File: src/rtl/led_pkg.sv
// Shared constants for the LED PWM controller: register map, FSM states, defaults.
package led_pkg;
  localparam int LED_N            = 8;
  localparam int LED_DEF_PRESCALE = 16;
  localparam int LED_DEF_DUTY_W   = 4;

  localparam logic [3:0] LED_DUTY0  = 4'd0;
  localparam logic [3:0] LED_EN     = 4'd8;
  localparam logic [3:0] LED_STATUS = 4'd9;

  typedef enum logic [1:0] {
    ST_RUN    = 2'd0,
    ST_DRAIN  = 2'd1,
    ST_FROZEN = 2'd2
  } led_state_e;
endpackage

File: src/rtl/led_pwm_ctrl_pwm_timebase.sv
// Prescaler plus PWM period counter; run gates both, clear forces both to zero.
module pwm_timebase #(
  parameter int PRESCALE = 16,
  parameter int DUTY_W   = 4
) (
  input  logic              clk,
  input  logic              rst_n,
  input  logic              run,
  input  logic              clear,
  output logic              tick,
  output logic              period_end,
  output logic [DUTY_W-1:0] pwm_cnt
);
  localparam int PRE_W = (PRESCALE > 2) ? $clog2(PRESCALE) : 1;
  localparam logic [PRE_W-1:0]  PRE_LAST = PRE_W'(PRESCALE - 1);
  localparam logic [DUTY_W-1:0] CNT_MAX  = '1;

  logic [PRE_W-1:0] pre_cnt;

  assign tick       = run && (pre_cnt == PRE_LAST);
  assign period_end = tick && (pwm_cnt == CNT_MAX);

  always_ff @(posedge clk or negedge rst_n) begin
    if (!rst_n) begin
      pre_cnt <= '0;
      pwm_cnt <= '0;
    end else if (clear) begin
      pre_cnt <= '0;
      pwm_cnt <= '0;
    end else if (run) begin
      pre_cnt <= tick ? '0 : pre_cnt + 1'b1;
      // pwm_cnt wraps naturally from all-ones to zero
      if (tick) pwm_cnt <= pwm_cnt + 1'b1;
    end
  end
endmodule

File: src/rtl/led_pwm_ctrl.sv
// LED controller: shadow/active duty registers committed at period start,
// PWM drive, and a sleep FSM that freezes the pads only at a clean period end.
module led_pwm_ctrl
  import led_pkg::*;
#(
  parameter int PRESCALE = LED_DEF_PRESCALE,
  parameter int DUTY_W   = LED_DEF_DUTY_W
) (
  input  logic       clk,
  input  logic       rst_n,
  input  logic       wr_en,
  input  logic       rd_en,
  input  logic [3:0] addr,
  input  logic [7:0] wdata,
  output logic [7:0] rd_data,
  input  logic       core_wfi,
  output logic [7:0] led_bus,
  output logic       wfi
);
  localparam logic [DUTY_W-1:0] DUTY_MAX = '1;

  led_state_e state;

  logic [LED_N-1:0][DUTY_W-1:0] duty_shadow, duty_act;
  logic [LED_N-1:0]             en_shadow, en_act;
  logic                         pending;

  logic              tick, period_end, run, clear, wake, commit, wr_ok;
  logic [DUTY_W-1:0] pwm_cnt;
  logic [LED_N-1:0]  led_nxt;

  assign run    = (state != ST_FROZEN);
  assign clear  = (state == ST_DRAIN) && core_wfi && period_end;
  assign wake   = (state == ST_FROZEN) && !core_wfi;
  assign commit = period_end || wake;
  assign wr_ok  = wr_en && (addr <= LED_EN);

  pwm_timebase #(.PRESCALE(PRESCALE), .DUTY_W(DUTY_W)) u_tb (
    .clk        (clk),
    .rst_n      (rst_n),
    .run        (run),
    .clear      (clear),
    .tick       (tick),
    .period_end (period_end),
    .pwm_cnt    (pwm_cnt)
  );

  // All-ones duty is forced on so full brightness never shows a dark slot.
  for (genvar i = 0; i < LED_N; i++) begin : g_led
    assign led_nxt[i] = en_act[i] &&
                        ((pwm_cnt < duty_act[i]) || (duty_act[i] == DUTY_MAX));
  end

  // A write in the commit cycle lands in shadow after the commit copied the old value.
  always_ff @(posedge clk or negedge rst_n) begin
    if (!rst_n) begin
      duty_shadow <= '0;
      duty_act    <= '0;
      en_shadow   <= '0;
      en_act      <= '0;
      pending     <= 1'b0;
    end else begin
      if (commit) begin
        duty_act <= duty_shadow;
        en_act   <= en_shadow;
      end
      if (wr_ok) begin
        if (addr == LED_EN) en_shadow <= wdata;
        else                duty_shadow[addr[2:0]] <= wdata[DUTY_W-1:0];
        pending <= 1'b1;
      end else if (commit) begin
        pending <= 1'b0;
      end
    end
  end

  always_ff @(posedge clk or negedge rst_n) begin
    if (!rst_n) begin
      rd_data <= '0;
    end else if (rd_en) begin
      if (addr < LED_EN)          rd_data <= 8'(duty_shadow[addr[2:0]]);
      else if (addr == LED_EN)     rd_data <= en_shadow;
      else if (addr == LED_STATUS) rd_data <= {6'b0, pending, state == ST_FROZEN};
      else                         rd_data <= '0;
    end
  end

  always_ff @(posedge clk or negedge rst_n) begin
    if (!rst_n) begin
      state   <= ST_RUN;
      wfi     <= 1'b0;
      led_bus <= '0;
    end else begin
      case (state)
        ST_RUN: begin
          led_bus <= led_nxt;
          if (core_wfi) state <= ST_DRAIN;
        end
        ST_DRAIN: begin
          if (!core_wfi) begin
            state   <= ST_RUN;
            led_bus <= led_nxt;
          end else if (period_end) begin
            state   <= ST_FROZEN;
            wfi     <= 1'b1;
            led_bus <= '0;
          end else begin
            led_bus <= led_nxt;
          end
        end
        ST_FROZEN: begin
          led_bus <= '0;
          if (!core_wfi) begin
            state <= ST_RUN;
            wfi   <= 1'b0;
          end
        end
        default: begin
          state   <= ST_RUN;
          wfi     <= 1'b0;
          led_bus <= '0;
        end
      endcase
    end
  end
endmodule

File: config.mk
export PLATFORM = ihp-sg13g2
export DESIGN_NAME = led_pwm_ctrl
export DESIGN_NICKNAME = d
export VERILOG_FILES = /design/src/rtl/led_pkg.sv /design/src/rtl/led_pwm_ctrl_pwm_timebase.sv /design/src/rtl/led_pwm_ctrl.sv
export SDC_FILE = /design/constraint.sdc
export NUM_CORES = 1
export LEC_CHECK = 0
export BUFFER_PORTS_ARGS = -buffer_cell sg13g2_buf_2
export CAP_MARGIN = 20
export CORE_MARGIN = 18
export CORE_UTILIZATION = 55
export CTS_CLUSTER_SIZE = 4
export DETAILED_ROUTE_END_ITERATION = 10
export PLACE_DENSITY = 0.84
export SKIP_CTS_REPAIR_TIMING = 1
export SLEW_MARGIN = 30
export SYNTH_ARGS = -nofsm -noshare
export SYNTH_HDL_FRONTEND = slang
export SYNTH_SLANG_ARGS = --single-unit
File: constraint.sdc
create_clock -name clk -period 2.8 [get_ports clk]
set_clock_uncertainty 0.05 [all_clocks]
set_input_delay 0.28 -clock clk [delete_from_list [all_inputs] [get_ports clk]]
set_output_delay 0.28 -clock clk [all_outputs]
set_load 0.02 [all_outputs]
==> results, run 1 <==
- The multi-input combinational cells in the finished layout cover a total of 3790 um2.
- The number of synthesized register bits is 108.
- In the final layout, the share of cells above drive strength 1 is 0.100.
- For this design the total switching power over the nets is 0.000684 W.
- In this run the remaining antenna-violating nets after routing total 0.
- The clock passes through at most 2 buffers.
- Across the run, the number of max-cap violations was 0.
- The path depth of the worst reg2reg path is 6.
- Of the synthesized area, sequential elements account for 0.560.
- Counting the fill cells in the layout gives 822.
- The highest layer touched by signal routing is Metal4.
- For this run, the total global-route usage over all layers was measured as 0.0806.
- The number of endpoints with negative hold slack in the final report was 0.
- The Metal3 wire length is 6960 um.
- At the pin with the least slew margin, the transition time is 0.857 ns.
- The number of iterations in the first detailed-routing pass is 4.
- The critical path crosses 6 cells after its start point.
- Of the post-synthesis cell area, the dominant cell type holds 0.560.
- The final count of pins violating max slew was 0.
- The via count of the first global-routing pass is 3874.
- The floorplan core area is 16800 um2.
- After routing, the total negative slack on setup checks comes to 0 ns.
- The tightest min-delay check is of the primary input to flip-flop type.
- Yosys attributes the largest share of cell area to sg13g2_dfrbpq_1, sg13g2_mux2_1, sg13g2_nand2b_1.
- The element type at the critical path end is a flip-flop.
- In this run the register-to-register setup slack is 1.01 ns.
- The Metal2 layer wirelength in the final routing is 8400 um.
- The total grt overflow is 0.
- Of all cell types, the one taking the most synthesized area is sg13g2_dfrbpq_1.
- The critical path is of the flip-flop to flip-flop type.
- The internal power is 0.00301 W.
- The kind of cell with the highest combined delay along the critical path is buffers and inverters.
- The run finished, with violations left.
- After clock tree synthesis, the clock-pin slew on the worst setup and hold paths is 0.04 ns.
- The timing endpoint of the critical path is duty_act[22].
- The number of buffers and inverters on the critical path is 2.
- The relative slew slack is 0.658.
- The initial utilization of the core area, before any placement, comes to 0.563.
- The predominant post-synthesis flop cell is sg13g2_dfrbpq_1.
- In the routed design, unresolved DRC markers number 0.
- In this run the core area contains 34 standard-cell rows.
- Along the worst path, the maximum fanout reaches 8.
- The placed instance area is 9780 um2.
- STA puts the critical path data arrival time at 1.95 ns.
- Summed over all nets, the half-perimeter wirelength after detailed placement is 12500 um.
- The routed wire length per instance is 30.6 um.
- TritonCTS built the clock tree.
- Across the placement rows, the number of tap cells is 0.
- Of the total power, registers draw 0.664.
- Of the total power, the clock network draws 0.215.
- The final critical-path required period is 1.79 ns.
- The synthesized instance count is 458.
- In this run the critical register-to-register path is launched from state[1].
- The checks that failed: max-fanout violations.
- The antenna diode count is 0.
- The width of the chip is 167 um.
- The share of the clock period used by the worst path is 0.639.
- The post-route standard cell area excluding fillers is 10200 um2.
- The area occupied by registers is 5290 um2.
- The largest individual stage delay along the critical path comes from the cell sg13g2_nor2b_1.
- The CTS buffer count is 17.
- CTS built an H-tree with a depth of 4.
- The number of max-fanout violations in the final report is 1.
- The critical path starts at state[1].
- The worst reg2reg path endpoint is duty_act[22].
- Data on the critical path is required at its endpoint by 2.96 ns.
- The wire length reported by the detailed router is 16200 um.
- The number of setup violations in the final report is 0.
- The maximum vdd drop is 2650 uV.
- Based on the critical path, the design can be clocked at up to 559 MHz.
- Ranked by instance count, the synthesized netlist is headed by sg13g2_dfrbpq_1, sg13g2_mux2_1, sg13g2_nand2b_1, sg13g2_o21ai_1, sg13g2_buf_1.
- The first-iteration detailed-routing DRC count is 210.
- The critical path startpoint category is a flip-flop.
- The number of nets in the layout is 543.
- The floorplan step defined a die boundary enclosing 27900 um2.
- The number of sinks on the clock net is 108.
- The cell area that synthesis handed to floorplanning was 9450 um2.
- For this design the ratio of total power to cell area is 362 nW/um2.
- The count of synthesis-stage warnings from yosys is 1.
- The layout-stage area growth over the synthesis result is 7.83%.
- Of the total power, the share spent switching nets is 0.185.
- The first global-routing pass estimated 25900 um of wire.
- The average cell area after synthesis is 20.6 um2.
- Setup repair after global routing left no endpoint under its margin.
- The vias per cell is 6.99.
- For the worst-skew pair, the clock arrives at the later sink with an insertion delay of 0.33 ns.
- The routed layout has 3690 vias.
- The maximum number of pins on one net before global-route repair is 17.
- During I/O placement, the number of pins put on the boundary was 34.
- After detailed routing, the Metal4 layer carries 824 um of wire.
- During placement, the flow inserted port buffers numbering 33.
- In the post-synthesis netlist, the cell with the most instances is sg13g2_dfrbpq_1.
- Counting stages on the worst path, the most repeated cell is sg13g2_buf_1.
- Of the total power, combinational logic draws 0.121.
- The number of distinct library cells after synthesis is 30.
- The maximum cell stage delay along the critical path is 0.34 ns.
- The die height is 167 um.
- The analysis attributes to cell leakage a power of 473 nW.
- Walking the worst path, the cells encountered are nor2b_1 > nor4_2 > a21oi_2 > buf_1 > buf_1 > mux2_1.
- The weighted congestion at the end of routability-driven global placement is 0.480.
- The initial antenna violation count is 0.
- The cell at the root of the clock tree is sg13g2_buf_4.
- The worst hold slack is 0.0911 ns.
- The number of nets handed over by synthesis was 475.
[placed cells by master (no fill, tap or decap), types with 14 or more instances in the layout]
cell               n
sg13g2_mux2_1     89
sg13g2_dfrbpq_1  108
sg13g2_nand4_1    14
sg13g2_buf_2      33
sg13g2_inv_1      18
sg13g2_nor2b_1    16
sg13g2_o21ai_1    32
sg13g2_buf_1      44
sg13g2_nand2b_1   36
sg13g2_buf_8      16
sg13g2_nand3_1    15
[stage by stage]
step,power (W),setup slack (ns),instances,util
CTS,0.00370,1.02,528,0.607
finish,0.00369,1.01,528,0.607
detailed placement,0.00292,1.06,507,0.583
global route,0.00382,0.915,528,0.607
global placement,0.00289,1.17,507,0.583
floorplan,0.00277,1.63,458,-
[registers in the layout, indices dropped and copies added, names as in the netlist]
name / flops
state: 2
led_bus: 8
wfi: 1
pending: 1
rd_data: 8
u_tb.pre_cnt: 4
en_shadow: 8
u_tb.pwm_cnt: 4
duty_shadow: 32
en_act: 8
duty_act: 32
[cell families (layout without fill, tap and decap cells)]
| logic type | after synthesis | after routing | synth area share |
|---|---|---|---|
| compound gates | 62 | 62 | 0.0672 |
| xor+xnor | 8 | 8 | 0.0123 |
| buf+inv | 42 | 112 | 0.0390 |
| flops | 108 | 108 | 0.560 |
| mux | 89 | 89 | 0.171 |
| simple gates | 149 | 149 | 0.151 |
[worst min-delay path by stage]
stage	startpoint	to	slack, ns	cells past startpoint
finish	wdata[4]	en_shadow[4]	0.09	2
global placement	state[1]	state[0]	0.22	1
detailed placement	en_act[0]	led_bus[0]	0.23	2
CTS	wdata[4]	en_shadow[4]	0.07	2
floorplan	state[1]	state[0]	0.21	1
global route	wdata[4]	en_shadow[4]	0.04	2
[area by class of cell]
class	instances	share of cell area
clock inverters	4	0.00214
clock buffers	17	0.0385
repair buffers	77	0.0607
inverters	14	0.00748
flip-flops and latches	108	0.519
multi-input cells	308	0.372
[power by group through the flow]
stage | Combinational [W] | Sequential (W) | Clock (W)
detailed placement | 0.000443 | 0.00247 | 0
global placement | 0.000422 | 0.00247 | 0
floorplan | 0.000354 | 0.00242 | 0
global route | 0.000489 | 0.00247 | 0.000859
finish | 0.000447 | 0.00245 | 0.000792
CTS | 0.000446 | 0.00245 | 0.000804
[routing by layer]
metal   up-vias  GRT usage
Metal1     1860          -
Metal3      120      0.123
Metal4        0    0.00163
Metal5        -          0
Metal2     1710      0.209
[worst register-to-register path, stage by stage, from the launching register on]
cell	delay, ns
sg13g2_dfrbpq_1	0.21
sg13g2_nor2b_1	0.34
sg13g2_nor4_2	0.15
sg13g2_a21oi_2	0.19
sg13g2_buf_1	0.25
sg13g2_buf_1	0.27
sg13g2_mux2_1	0.22
(Power assumes the default switching activity.)
==> run 2, diff against run 1 <==
--- a/config.mk
+++ b/config.mk
@@ -8,10 +8,10 @@
 export BUFFER_PORTS_ARGS = -buffer_cell sg13g2_buf_2
 export CAP_MARGIN = 20
 export CORE_MARGIN = 18
-export CORE_UTILIZATION = 55
+export CORE_UTILIZATION = 54
 export CTS_CLUSTER_SIZE = 4
 export DETAILED_ROUTE_END_ITERATION = 10
-export PLACE_DENSITY = 0.84
+export PLACE_DENSITY = 0.86
 export SKIP_CTS_REPAIR_TIMING = 1
 export SLEW_MARGIN = 30
 export SYNTH_ARGS = -nofsm -noshare
==> constraint.sdc (replaced) <==
create_clock -name clk -period 1.6 [get_ports clk]
set_clock_uncertainty 0.05 [all_clocks]
set_input_delay 0.16 -clock clk [delete_from_list [all_inputs] [get_ports clk]]
set_output_delay 0.16 -clock clk [all_outputs]
set_load 0.02 [all_outputs]
==> results, run 2 (synthesis results as in run 1) <==
- The via count is 3759 (was 3690).
- The total grt overflow is 0 (unchanged).
- The most common cell after layout, fill and taps aside is sg13g2_dfrbpq_1 (unchanged).
- The maximum number of pins on one net before global-route repair is 17 (unchanged).
- The setup TNS came to 0 ns (unchanged).
- The critical path startpoint is u_tb.pwm_cnt[0] (was state[1]).
- Most frequent cells in the layout: sg13g2_dfrbpq_1, sg13g2_mux2_1, sg13g2_buf_1 (unchanged).
- The maximum buffer depth of the clock tree is 2 (unchanged).
- The relative slew slack was 0.861 (was 0.658).
- The worst-path cell with the longest stage delay is sg13g2_dfrbpq_1 (was sg13g2_nor2b_1).
- The cell count after placement is 511 (was 507).
- The via count of the first global-routing pass is 3751 (was 3874).
- The wire length reported by the detailed router came to 16100 um (was 16200 um).
- The clock slew at the register clock pins of the worst setup and hold paths is 0.04 ns (about the same).
- The path depth of the worst reg2reg path is 6 (unchanged).
- The area occupied by registers is 5290 um2 (unchanged).
- The minimum setup slack in the final design is 0.173 ns (was 1.01 ns).
- The final critical-path required period is 1.43 ns (was 1.79 ns).
- The antenna diode count is 0 (unchanged).
- The CTS buffer count is 17 (unchanged).
- The final count of pins violating max slew is 0 (unchanged).
- Outcome: complete, but fails checks (unchanged).
- The global-route usage over all layers is 0.0792 (was 0.0806).
- The filler-free cell count of the finished design was 543 (was 528).
- The slew at the pin closest to its max-slew limit came to 0.349 ns (was 0.857 ns).
- The die height came to 168 um (was 167 um).
- The final routed DRC violation total is 0 (unchanged).
- The maximum cell stage delay along the critical path is 0.25 ns (was 0.34 ns).
- The HPWL after detailed placement is 12300 um (was 12500 um).
- The data arrival time of the critical path is 1.60 ns (was 1.95 ns).
- Unrepaired setup endpoints after global routing: no (unchanged).
- The floorplan die area was 28300 um2 (was 27900 um2).
- The number of nets in the layout is 558 (was 543).
- Cell-by-cell listing of the critical path: nand4_1 > nor4_2 > a21oi_2 > buf_4 > buf_2 > mux2_1 (was nor2b_1 > nor4_2 > a21oi_2 > buf_1 > buf_1 > mux2_1).
- The routed wire length per instance is 29.6 um (was 30.6 um).
- The width of the chip is 168 um (was 167 um).
- The maximum vdd drop is 3220 uV (was 2650 uV).
- The vias per cell is 6.92 (was 6.99).
- The timing-limited maximum frequency came to 701 MHz (was 559 MHz).
- The Metal4 routing resource usage after global routing is 0.00306 (was 0.00163).
- The post-layout utilization of the core is 0.614 (was 0.607).
- The startpoint of the lowest-slack register-to-register path is u_tb.pwm_cnt[0] (was state[1]).
- The critical path startpoint category is a flip-flop (unchanged).
- The floorplan core area is 17000 um2 (was 16800 um2).
- The share of the clock period used by the worst path is 0.892 (was 0.639).
- The routing usage on Metal3 was 0.128 (was 0.123).
- The Metal2 track demand over resource in global routing is 0.193 (was 0.209).
- The launch point of the worst hold path is wr_en (was wdata[4]).
- The number of filler cells placed in the layout is 790 (was 822).
- The worst hold path class is primary input to flip-flop (unchanged).
- The worst reg2reg path endpoint is duty_act[6] (was duty_act[22]).
- The static leakage is 480 nW (was 473 nW).
- The number of max-fanout violations in the final report came to 1 (unchanged).
- The first-iteration detailed-routing DRC count is 235 (was 210).
- The cell area power density is 622 nW/um2 (was 362 nW/um2).
- The cell row count came to 34 (unchanged).
- The first-pass GRT wire length came to 25500 um (was 25900 um).
- The clock tree from TritonCTS is done (unchanged).
- The number of I/O pins came to 34 (unchanged).
- The combined area of the multi-input logic cells is 3790 um2 (unchanged).
- The largest fanout on the critical path is 8 (unchanged).
- The share of layout cells above drive strength 1 is 0.109 (was 0.100).
- Top flop regs: duty_act (32), duty_shadow (32) (unchanged).
- The initial core utilization is 0.557 (was 0.563).
- The number of endpoints with negative hold slack in the final report is 0 (unchanged).
- The critical path required time came to 1.78 ns (was 2.96 ns).
- The number of sinks on the clock net is 108 (unchanged).
- The layout-stage area growth over the synthesis result is 10.2% (was 7.83%).
- The remaining antenna violation count is 0 (unchanged).
- The count of input and output buffers is 33 (unchanged).
- Failing checks: max-fanout violations (unchanged).
- The start-to-end type of the worst setup path was flip-flop to flip-flop (unchanged).
- The timing endpoint of the critical path is duty_act[6] (was duty_act[22]).
- The element type at the critical path end was a flip-flop (unchanged).
- The cell at the root of the clock tree is sg13g2_buf_4 (unchanged).
- The well-tap cell count was 0 (unchanged).
- The initial antenna violation count is 0 (unchanged).
- The number of setup violations in the final report is 0 (unchanged).
- The max-capacitance violation count is 0 (unchanged).
- The worst reg-to-reg setup slack came to 0.17 ns (was 1.01 ns).
- The number of iterations in the first detailed-routing pass is 4 (unchanged).
- The pre-CTS setup slack was 0.206 ns (was 1.06 ns).
- The routing layer with the top usage in global route is Metal2 (unchanged).
- The weighted congestion at the end of routability-driven global placement is 0.502 (was 0.480).
- The clock latency of the later-clocked register in the worst-skew pair is 0.35 ns (was 0.33 ns).
- The number of levels in the clock H-tree was 4 (unchanged).
run 2: cell types whose count changed in the layout (fill, tap and decap cells not counted), sizes merged:
cell	change
buf	+4
dlygate4sd3	+11
run 2: worst min-delay path by stage:
stage,endpoint,slack (ns),depth (start not counted)
CTS,duty_shadow[5],-0.06,2
global placement,state[0],0.22,1
finish,pending,0.006,3
global route,pending,0.006,3
floorplan,duty_act[0],0.21,0
detailed placement,state[0],0.24,1
run 2: per-layer routing:
layer / wire length, um / share of wire / vias up
Metal2: 7910 / 0.49 / 1720
Metal1: - / - / 1892
Metal4: 869 / 0.054 / 0
Metal3: 7300 / 0.45 / 147
Metal5: 0 / 0 / -
run 2: power breakdown:
part / internal, W / switching [W]
Sequential: 0.00407 / 0.000210
Clock: 0.000763 / 0.000620
Combinational: 0.000441 / 0.000367
run 2: area by class of cell:
cell class / instances / share of cell area
multi-input combinational: 308 / 0.364
inverter: 14 / 0.00732
sequential: 108 / 0.508
clock inverter: 4 / 0.00209
clock buffer: 17 / 0.0376
timing repair buffer: 92 / 0.0810
run 2: through the flow:
stage	power [W]	cell area, um2	hold WS [ns]
global route	0.00669	10400	0.00604
finish	0.00648	10400	0.00596
detailed placement	0.00510	9820	0.241
global placement	0.00505	9820	0.219
CTS	0.00647	10200	-0.0579
floorplan	0.00485	9450	0.207
run 2: worst max-delay path, delay by kind of cell (launching register included):
| family | cells | cell delay [ns] |
|---|---|---|
| buffers and inverters | 2 | 0.26 |
| AOI/OAI and AO/OA | 1 | 0.14 |
| muxes | 1 | 0.15 |
| DFF | 1 | 0.25 |
| and+or+nand+nor | 2 | 0.45 |
